**src/rtl/lm07_spi_slave_if.sv**
```systemverilog
// SPI pin bundle between an LM07-style master and the slave block.
// CS/SCK come from the master; SIO and its pad enable go back to it.
interface lm07_spi_slave_if;
   logic CS;
   logic SCK;
   logic SIO;
   logic sio_oe;

   modport master (
      output CS,
      output SCK,
      input  SIO,
      input  sio_oe
   );

   modport slave (
      input  CS,
      input  SCK,
      output SIO,
      output sio_oe
   );
endinterface

```
**src/rtl/lm07_spi_slave.sv**
```systemverilog
// LM07-compatible SPI temperature slave: synchronizes CS/SCK into SYSCLK
// and shifts out a held 13-bit temperature followed by PAD_BITS ones.
module lm07_spi_slave #(
   parameter int SYNC_STAGES = 2,
   parameter int PAD_BITS    = 3
) (
   input  logic                SYSCLK,
   input  logic                RSTN,
   lm07_spi_slave_if.slave     spi,
   input  logic [12:0]         temp_in,
   input  logic                temp_ld,
   output logic                busy,
   output logic                frame_done
);

   localparam int FRAME_LEN = 13 + PAD_BITS;

   localparam logic [1:0] ST_IDLE  = 2'd0;
   localparam logic [1:0] ST_SHIFT = 2'd1;
   localparam logic [1:0] ST_DONE  = 2'd2;

   localparam logic [4:0] CNT_MAX  = 5'(FRAME_LEN);
   localparam logic [4:0] CNT_LAST = 5'(FRAME_LEN - 1);
   localparam logic [1:0] FLUSH_N  = 2'(SYNC_STAGES);

   logic [SYNC_STAGES-1:0] cs_sync_q, cs_sync_d;
   logic [SYNC_STAGES-1:0] sck_sync_q, sck_sync_d;
   logic                   cs_prev_q, cs_prev_d;
   logic                   sck_prev_q, sck_prev_d;
   logic [1:0]             flush_q, flush_d;
   logic                   armed_q, armed_d;

   logic [1:0]             state_q, state_d;
   logic [FRAME_LEN-1:0]   shift_q, shift_d;
   logic [4:0]             cnt_q, cnt_d;
   logic                   done_q, done_d;
   logic [12:0]            hold_q, hold_d;
   logic [12:0]            pend_q, pend_d;
   logic                   pend_flag_q, pend_flag_d;

   logic cs_s;
   logic sck_s;
   logic cs_fall;
   logic cs_rise;
   logic sck_fall;

   assign cs_s  = cs_sync_q[SYNC_STAGES-1];
   assign sck_s = sck_sync_q[SYNC_STAGES-1];

   // Falls are ignored until CS has been seen high on post-reset samples,
   // so a CS held low across reset cannot start a frame.
   assign cs_fall  = armed_q & cs_prev_q & ~cs_s;
   assign cs_rise  = ~cs_prev_q & cs_s;
   assign sck_fall = sck_prev_q & ~sck_s;

   always_comb begin
      cs_sync_d  = {cs_sync_q[SYNC_STAGES-2:0], spi.CS};
      sck_sync_d = {sck_sync_q[SYNC_STAGES-2:0], spi.SCK};
      cs_prev_d  = cs_s;
      sck_prev_d = sck_s;
      flush_d    = (flush_q == FLUSH_N) ? flush_q : flush_q + 2'd1;
      armed_d    = armed_q | ((flush_q == FLUSH_N) & cs_s);
   end

   // Holding register with a one-deep pending slot for loads during a frame.
   always_comb begin
      hold_d      = hold_q;
      pend_d      = pend_q;
      pend_flag_d = pend_flag_q;
      if (state_q == ST_IDLE) begin
         if (temp_ld) begin
            hold_d      = temp_in;
            pend_flag_d = 1'b0;
         end else if (pend_flag_q) begin
            hold_d      = pend_q;
            pend_flag_d = 1'b0;
         end
      end else if (temp_ld) begin
         pend_d      = temp_in;
         pend_flag_d = 1'b1;
      end
   end

   always_comb begin
      state_d = state_q;
      shift_d = shift_q;
      cnt_d   = cnt_q;
      done_d  = 1'b0;
      unique case (state_q)
         ST_IDLE: begin
            if (cs_fall) begin
               state_d = ST_SHIFT;
               shift_d = {hold_q, {PAD_BITS{1'b1}}};
               cnt_d   = 5'd0;
            end
         end
         ST_SHIFT: begin
            if (cs_rise) begin
               state_d = ST_IDLE;
               shift_d = '1;
            end else if (sck_fall) begin
               shift_d = {shift_q[FRAME_LEN-2:0], 1'b1};
               if (cnt_q != CNT_MAX) begin
                  cnt_d = cnt_q + 5'd1;
               end
               if (cnt_q == CNT_LAST) begin
                  state_d = ST_DONE;
                  done_d  = 1'b1;
               end
            end
         end
         ST_DONE: begin
            if (cs_rise) begin
               state_d = ST_IDLE;
               shift_d = '1;
            end
         end
         default: begin
            state_d = ST_IDLE;
            shift_d = '1;
         end
      endcase
   end

   always_ff @(posedge SYSCLK) begin
      if (!RSTN) begin
         cs_sync_q   <= '1;
         sck_sync_q  <= '0;
         cs_prev_q   <= 1'b1;
         sck_prev_q  <= 1'b0;
         flush_q     <= 2'd0;
         armed_q     <= 1'b0;
         state_q     <= ST_IDLE;
         shift_q     <= '1;
         cnt_q       <= 5'd0;
         done_q      <= 1'b0;
         hold_q      <= 13'd0;
         pend_q      <= 13'd0;
         pend_flag_q <= 1'b0;
      end else begin
         cs_sync_q   <= cs_sync_d;
         sck_sync_q  <= sck_sync_d;
         cs_prev_q   <= cs_prev_d;
         sck_prev_q  <= sck_prev_d;
         flush_q     <= flush_d;
         armed_q     <= armed_d;
         state_q     <= state_d;
         shift_q     <= shift_d;
         cnt_q       <= cnt_d;
         done_q      <= done_d;
         hold_q      <= hold_d;
         pend_q      <= pend_d;
         pend_flag_q <= pend_flag_d;
      end
   end

   assign spi.SIO    = shift_q[FRAME_LEN-1];
   assign spi.sio_oe = (state_q != ST_IDLE);
   assign busy       = (state_q != ST_IDLE);
   assign frame_done = done_q;

endmodule

```
**src/flat_wrapper.sv**
```systemverilog
// flat-port wrapper written by rule: the top's interface ports become plain ports
module lm07_spi_slave_flat 
#(
   parameter int SYNC_STAGES = 2,
   parameter int PAD_BITS    = 3
)
  (SYSCLK, RSTN, temp_in, temp_ld, busy, frame_done, spi_CS, spi_SCK, spi_SIO, spi_sio_oe);
  lm07_spi_slave_if spi_i ();
  input  logic SYSCLK;
  input  logic RSTN;
  input  logic [12:0] temp_in;
  input  logic temp_ld;
  output logic busy;
  output logic frame_done;
  input wire logic [$bits(spi_i.CS)-1:0] spi_CS;
  input wire logic [$bits(spi_i.SCK)-1:0] spi_SCK;
  output wire logic [$bits(spi_i.SIO)-1:0] spi_SIO;
  output wire logic [$bits(spi_i.sio_oe)-1:0] spi_sio_oe;
  assign spi_i.CS = spi_CS;
  assign spi_i.SCK = spi_SCK;
  assign spi_SIO = spi_i.SIO;
  assign spi_sio_oe = spi_i.sio_oe;
  lm07_spi_slave #(.SYNC_STAGES(SYNC_STAGES), .PAD_BITS(PAD_BITS)) u_core (.SYSCLK(SYSCLK), .RSTN(RSTN), .spi(spi_i), .temp_in(temp_in), .temp_ld(temp_ld), .busy(busy), .frame_done(frame_done));
endmodule
```
**config.mk**
```make
export PLATFORM = ihp-sg13g2
export DESIGN_NAME = lm07_spi_slave_flat
export DESIGN_NICKNAME = d
export VERILOG_FILES = /design/src/rtl/lm07_spi_slave_if.sv /design/src/rtl/lm07_spi_slave.sv /design/src/flat_wrapper.sv
export SDC_FILE = /design/constraint.sdc
export NUM_CORES = 1
export LEC_CHECK = 0
export BUFFER_PORTS_ARGS = -buffer_cell sg13g2_buf_2
export CELL_PAD_IN_SITES_DETAIL_PLACEMENT = 0
export CELL_PAD_IN_SITES_GLOBAL_PLACEMENT = 1
export CORE_MARGIN = 35
export CORE_UTILIZATION = 45
export DETAILED_ROUTE_END_ITERATION = 8
export PLACE_DENSITY = 0.77
export SLEW_MARGIN = 10
export SYNTH_ARGS = -nofsm -noshare
export SYNTH_HDL_FRONTEND = slang
export SYNTH_SLANG_ARGS = --single-unit
```
**constraint.sdc**
```tcl
create_clock -name SYSCLK -period 1.2 [get_ports SYSCLK]
set_input_delay 0.24 -clock SYSCLK [delete_from_list [all_inputs] [get_ports SYSCLK]]
set_output_delay 0.24 -clock SYSCLK [all_outputs]
set_load 0.01 [all_outputs]
```
==> results by group, run 1 <==
Outcome
  • Status: finished with violations
  • Failing checks: fanout limit

CTS
  • Max Buffers Root-to-Sink: 2
  • Hold-fix buffers, CTS: 0
  • CTS Sinks: 57
  • H-tree depth: 4
  • CTS tree: built
  • CTS root buf: buf_4
  • Insertion delay to the later sink of the worst-skew pair: between 300 and 400 ps
  • Clk slew on worst S/H paths: 30 ps
  • CTS Buf Count: 17

Synthesis
  • Complex-gate fraction of the synthesized area: 9.95%
  • Gate Count Post-Synth: 303
  • Top_reg_cell synth: dfrbpq_1
  • Yosys warnings: 1
  • Post-synthesis register bit count: 57
  • Post-synthesis simple-gate area fraction: between 20% and 30%
  • Largest family of logic cells by synthesized area: simple AND/OR/NAND/NOR gates
  • Netlist Area Pre-Place: 0.00516 sq mm
  • Sequential-to-total area share from yosys stat: 54.1%
  • Avg Synthesized Cell Area: 17.0 sq um
  • Synth cell types: 32
  • XOR/XNOR Fraction of Synth Area: 0.281%
  • Post-synthesis mux area share: 5.27%

Drt
  • Antenna Violating Nets Remaining: 0
  • Metal2 WL: around 4200 um
  • Overall routed net length: about 8400 um
  • Wire length on Metal4: 64 um
  • DRC: 0
  • Initial DRC count: a little over 60
  • Via count: between 2000 and 2500
  • Routed wl Metal3: 4040 um
  • DR WL/cell: around 20 um
  • Via-to-Cell Ratio: 5.18
  • TritonRoute pass-1 iters: 4

Min path
  • Hold path cells: 2
  • Hold path start: spi_SCK
  • WHS Endpoint: u_core.sck_sync_q[0]
  • Hold crit path type: in -> reg

Floorplan
  • Die W: 177 um
  • Initial cell density of the core: 47.2%
  • N_taps: 0
  • Die area: 0.0314 sq mm
  • Die height: 177 um
  • I/O Pins: 22
  • Core Area: 0.0109 sq mm
  • # rows: 27

Global route
  • Metal3 Use GR: under 10%
  • Initial antenna violation count: 0
  • Tot GR Track Use: 3.88%
  • GRT Residual Overflow: 0
  • Most used routing layer: Metal2
  • Largest net degree at the start of global routing: 17
  • Global-route wire length before repair: 13600 um
  • Metal2 usage: 8.74%
  • Metal4 Use GR: 0%
  • Vias in the first global route: about 2400

Timing
  • Final hold vios: 0
  • Part of the cycle the worst path needs: 92.5%
  • Max Slew Vio Count: 0
  • Max-fanout violation count: 1
  • Total negative slack: 0 ps
  • Max Fclk: 0.901 GHz
  • Period minus WS final: 1110 ps
  • Hold_ws: 72.4 ps
  • Final Setup Violations: 0
  • Rel. slew slack: between 90% and 100%
  • Clk_skew: 4.29 ps
  • Worst Tran Pin Value: 190 ps
  • RSZ-0062 raised after global routing: false

Critical path
  • Worst setup SP type: flip-flop
  • Crit Path Category: reg -> out
  • R2r setup slk: 100 ps
  • Worst EP arrival: 870 ps
  • R2r endpoint: u_core.shift_q[4]
  • Crit. End Element: output pin
  • Reg2Reg Depth: 7
  • CP Max Fanout: 8
  • FF-to-FF Start: u_core.state_q[1]
  • WP data required: 960 ps

Pwr
  • Worst VDD drop: between 5000 and 6000 uV
  • Pwr Density: 705 mW/mm^2
  • LEAKAGE: 319 nW
  • Total power: 4.41 mW

Cells and area
  • Most common cell after layout, fill and taps aside: tiehi
  • Commonest non-fill, non-tap cells in the layout: tiehi, dfrbpq_1, o21ai_1, nor2_1, nor3_1
  • Final Cell Area: ~0.0063 sq mm
  • Post-Route Utilization: between 50% and 60%
  • Diode count: 0
  • NumNets Final: 430
  • Ratio of cells with drive above 1 in the final layout: 13.7%
  • Syn-to-layout area delta: 21.2%

Placement
  • # port buffers: 21
  • Placed inst area: slightly below 0.006 sq mm
  • DPL Wire Length: 6400 um
  • RD Place Congestion: 0.485

Run
  • Max cap viols: 0
cell type report:
| class | count | area, sq um |
|---|---|---|
| sequential | 57 | 2800 |
| fill | 628 | 4670 |
| multi-input combinational | 220 | 2120 |
| timing repair buffer | 55 | 466 |
| clock inverter | 7 | 38.1 |
| inverter | 4 | 27.2 |
| clock buffer | 17 | 392 |
| tie | 57 | 414 |
synth_stat cells (all sizes together), types with 2 or more instances:
master,count,area [sq um]
a21o,2,25.4
a21oi,18,169
a221oi,2,29.0
and2,18,163
buf,21,218
dfrbpq,57,2790
inv,4,27.2
mux2,15,272
nand2,20,149
nand2b,16,145
nand3,16,145
nand3b,4,50.8
nand4,2,21.8
nor2,35,265
nor2b,4,43.5
nor3,29,263
o21ai,32,290
or2,2,18.1
kinds of logic (layout without fill, tap and decap cells):
family | after synthesis | after routing
and+or+nand+nor | 150 | 150
DFF | 57 | 57
AOI/OAI and AO/OA | 54 | 54
buffers and inverters | 25 | 83
muxes | 15 | 15
other | 1 | 57
xor gates and xnor gates | 1 | 1
registers in the layout (all words and copies together), names as in the netlist:
register	count
u_core.flush_q	2
u_core.sck_sync_q	2
u_core.cs_prev_q	1
u_core.frame_done	1
u_core.pend_flag_q	1
u_core.sck_prev_q	1
u_core.cs_sync_q	2
u_core.cnt_q	5
u_core.state_q	2
u_core.armed_q	1
u_core.hold_q	13
u_core.shift_q	13
u_core.pend_q	13
worst max-delay path by stage:
stage | startpoint | endpoint | slack [ps] | depth (start not counted)
final | u_core.state_q[1] | busy | 90 | 4
after global placement | u_core.state_q[1] | u_core.pend_q[3] | 80 | 7
after detailed placement | u_core.state_q[1] | u_core.pend_q[6] | 70 | 7
after global routing | u_core.state_q[1] | busy | 9 | 4
after floorplan | u_core.state_q[0] | spi_sio_oe | 200 | 5
after CTS | u_core.state_q[1] | spi_sio_oe | 0.6 | 4
metrics by stage:
step                      setup slack [ps]  instances
final                                 89.6        417
after global routing                  9.48        417
after CTS                            0.624        417
after detailed placement              69.3        393
after global placement                84.9        393
after floorplan                        196        359
worst max-delay path, cell delays in order, from the launching register on:
cell and delay (ps):
dfrbpq_2 210, nor2_2 90, inv_4 60, buf_4 100
buf_2 90
routing by layer:
| metal | part of all wire, % | vias up |
|---|---|---|
| Metal3 | 48 | 14 |
| Metal1 | - | 1244 |
| Metal2 | 51 | 902 |
| Metal5 | 0 | - |
| Metal4 | 0.77 | 0 |
repair_timing:
item / CTS / global route
setup buffers: 0 / 0
pin swaps: 0 / 1
endpoints found under the setup margin: 2 / 11
gates resized for setup: 1 / 4
power by group:
part           internal [mW]  switching, mW
clock                   1.02          0.557
sequential              2.58         0.0224
combinational          0.102          0.127
total                   3.70          0.707
No activity file was read; power rests on OpenSTA's default activity.
==> run 2, diff against run 1 <==
--- a/config.mk
+++ b/config.mk
@@ -5,13 +5,14 @@
 export SDC_FILE = /design/constraint.sdc
 export NUM_CORES = 1
 export LEC_CHECK = 0
+export ABC_AREA = 1
 export BUFFER_PORTS_ARGS = -buffer_cell sg13g2_buf_2
 export CELL_PAD_IN_SITES_DETAIL_PLACEMENT = 0
 export CELL_PAD_IN_SITES_GLOBAL_PLACEMENT = 1
 export CORE_MARGIN = 35
 export CORE_UTILIZATION = 45
 export DETAILED_ROUTE_END_ITERATION = 8
-export PLACE_DENSITY = 0.77
+export PLACE_DENSITY = 0.78
 export SLEW_MARGIN = 10
 export SYNTH_ARGS = -nofsm -noshare
 export SYNTH_HDL_FRONTEND = slang
==> constraint.sdc (replaced) <==
create_clock -name SYSCLK -period 1.4 [get_ports SYSCLK]
set_input_delay 0.28 -clock SYSCLK [delete_from_list [all_inputs] [get_ports SYSCLK]]
set_output_delay 0.28 -clock SYSCLK [all_outputs]
set_load 0.01 [all_outputs]
==> results by group, run 2 <==
Synthesis
  • Gate Count Post-Synth: 330 (+8.9%)
  • Synth cell types: 24 (-25%)
  • Most area-consuming cells after synthesis: dfrbpq_1, o21ai_1, nand2_1
  • Avg Synthesized Cell Area: 15.7 sq um (-8.1%)
  • Cell taking the most area after synthesis: dfrbpq_1
  • Sequential-to-total area share from yosys stat: 54.1% (-0.057 points)
  • Count leader, synth: dfrbpq_1
  • Synth top area share: 54.1% (-0.057 points)
  • Post-synth top cells: dfrbpq_1, o21ai_1, nand2_1
  • Top_reg_cell synth: dfrbpq_1
  • Netlist Area Pre-Place: 0.00517 sq mm (+0.11%)
  • Yosys warnings: 1 (unchanged)
  • Post-synthesis register bit count: 57 (unchanged)

Placement
  • # port buffers: 21 (unchanged)
  • DPL Wire Length: 6050 um (-5.4%)
  • Worst slack, placed: 261 ps (+192 ps)
  • Placed inst area: 0.00579 sq mm (-0.34%)
  • RD Place Congestion: 0.486 (+0.21%)

CTS
  • CTS root buf: buf_4
  • Setup bufs post-CTS: 0 (unchanged)
  • Hold-fix buffers, CTS: 0 (unchanged)
  • Post-cts sizing count: 0 (-1)
  • Insertion delay to the later sink of the worst-skew pair: 330 ps (about the same)
  • CTS Buf Count: 17 (unchanged)
  • H-tree depth: 4 (unchanged)
  • Max Buffers Root-to-Sink: 2 (unchanged)
  • Clk slew on worst S/H paths: 30 ps (about the same)
  • CTS tree: built
  • CTS Sinks: 57 (unchanged)

Drt
  • Antenna Violating Nets Remaining: 0 (unchanged)
  • Metal2 WL: 3960 um (-6.7%)
  • DR WL/cell: 17.5 um (-13%)
  • Wire length on Metal4: 36 um (-44%)
  • Via-to-Cell Ratio: 4.91 (-5.1%)
  • Top routing layer used: Metal4
  • TritonRoute pass-1 iters: 4 (unchanged)
  • Overall routed net length: 7770 um (-7.0%)
  • Initial DRC count: 77 (+24%)
  • Routed wl Metal3: 3770 um (-6.7%)
  • DRC: 0 (unchanged)
  • Via count: 2182 (+1.0%)

Timing
  • Worst Tran Pin Value: 211 ps (+20.7 ps)
  • Period minus WS final: ~1200 ps
  • Max Slew Vio Count: 0 (unchanged)
  • RSZ-0062 raised after global routing: false
  • Clk_skew: 6.06 ps (+1.77 ps)
  • Worst setup margin: 169 ps (+79.5 ps)
  • Rel. slew slack: 91.6% (-0.82 points)
  • Final Setup Violations: 0 (unchanged)
  • Max Fclk: 0.812 GHz
  • Max-fanout violation count: 1 (unchanged)
  • Total negative slack: 0 ps (unchanged)
  • Final hold vios: 0 (unchanged)
  • Part of the cycle the worst path needs: 87.9%

Pwr
  • LEAKAGE: 320 nW (+0.26%)
  • Pwr Density: 826 mW/mm^2 (+17%)
  • Worst VDD drop: 6740 uV (+20%)
  • P_sw: 1.18 mW (+67%)
  • Power share of the combinational group: 18.8% (+14 points)
  • Clk pwr share: 26.3% (-9.5 points)
  • Pint: 3.95 mW (+6.8%)
  • Sw Ratio: 23.0% (+7.0 points)
  • Flop pwr share: 54.9% (-4.1 points)

Cells and area
  • Fillers: 643 (+2.4%)
  • Area occupied by multi-input gates: 0.00192 sq mm (-9.2%)
  • Seq. cell area: 0.00279 sq mm (-0.13%)
  • Post-Route Utilization: 56.9% (-0.32 points)
  • Commonest non-fill, non-tap cells in the layout: dfrbpq_1, tiehi, o21ai_1
  • Syn-to-layout area delta: 20.4%
  • Final Cell Area: 0.00622 sq mm (-0.55%)
  • Ratio of cells with drive above 1 in the final layout: 16.9% (+3.2 points)
  • Diode count: 0 (unchanged)
  • Top Registers: u_core.hold_q: 13 flops, u_core.pend_q: 13 flops, u_core.shift_q: 13 flops
  • NumNets Final: 457 (+6.3%)

Critical path
  • WP data required: 1120 ps (+160 ps)
  • Crit. End Element: output pin
  • CP Max Fanout: 7 (-1)
  • Worst setup SP type: flip-flop
  • Worst EP arrival: 950 ps (+80 ps)
  • Crit Path Category: reg -> out

Outcome
  • Failing checks: fanout limit
  • Status: finished with violations

Global route
  • Initial antenna violation count: 0 (unchanged)
  • Global-route wire length before repair: 13400 um (-1.5%)
  • GRT Residual Overflow: 0 (unchanged)
  • Tot GR Track Use: 3.73% (-0.15 points)
  • Vias in the first global route: 2412 (+2.5%)
  • Largest net degree at the start of global routing: 17 (unchanged)

Floorplan
  • I/O Pins: 22 (unchanged)
  • # rows: 27 (unchanged)
  • Die height: 177 um (about the same)
  • Core Area: 0.0109 sq mm (unchanged)
  • Die W: 177 um (about the same)
  • Initial cell density of the core: 47.3% (+0.050 points)
  • N_taps: 0 (unchanged)
  • Die area: 0.0314 sq mm (about the same)

Min path
  • Hold crit path type: in -> reg

Run
  • Max cap viols: 0 (unchanged)
## run 2: worst max-delay path: stages (launching register included)
cell      delay, ps
dfrbpq_1        210
nor2_2          170
inv_2           130
buf_2           120
## run 2: worst paths after layout
kind,startpoint,end,slack [ps],depth (start not counted)
worst max-delay path,u_core.state_q[1],busy,170,3
worst min-delay path,spi_SCK,u_core.sck_sync_q[0],90,3
worst max register to register,u_core.state_q[0],u_core.shift_q[9],270,8
worst min register to register,u_core.sck_sync_q[0],u_core.sck_sync_q[1],250,2
## run 2: logic make-up after synthesis
kind of cell / synth area share, %
flip-flops: 54.1
XOR/XNOR: 0.281
buffers and inverters: 8.57
AND/OR/NAND/NOR: 19.8
AO/OA/AOI/OAI: 17.1
other: 0.140
## run 2: metal layers
| layer | vias to the layer above | track usage (%) |
|---|---|---|
| Metal1 | 1275 | - |
| Metal2 | 895 | 8.50 |
| Metal3 | 12 | 6.60 |
| Metal4 | 0 | 0 |
| Metal5 | - | 0 |
## run 2: power by group through the flow
stage	combinational (mW)	sequential (mW)	clock [mW]
5_1_grt	1.13	2.84	1.46
3_5_place_dp	0.984	2.84	0
6_report	0.966	2.82	1.35
4_1_cts	0.986	2.82	1.38
3_3_place_gp	0.971	2.83	0
2_1_floorplan	0.789	2.82	0
## run 2: area by class of cell
cell class / instances / share of cell area, %
Timing Repair Buffer: 52 / 6.71
Clock inverter: 7 / 0.613
Clock buffer: 17 / 6.30
Sequential cell: 57 / 44.9
Tie cell: 57 / 6.65
Inverter: 42 / 3.88
Multi-Input combinational cell: 212 / 30.9
## run 2: metrics by stage
step | total power [mW] | instances | hold WS, ps
6_report | 5.14 | 444 | 93.5
5_1_grt | 5.43 | 444 | 69.7
4_1_cts | 5.19 | 444 | 79.9
3_5_place_dp | 3.83 | 420 | 244
3_3_place_gp | 3.81 | 420 | 247
2_1_floorplan | 3.61 | 386 | 241
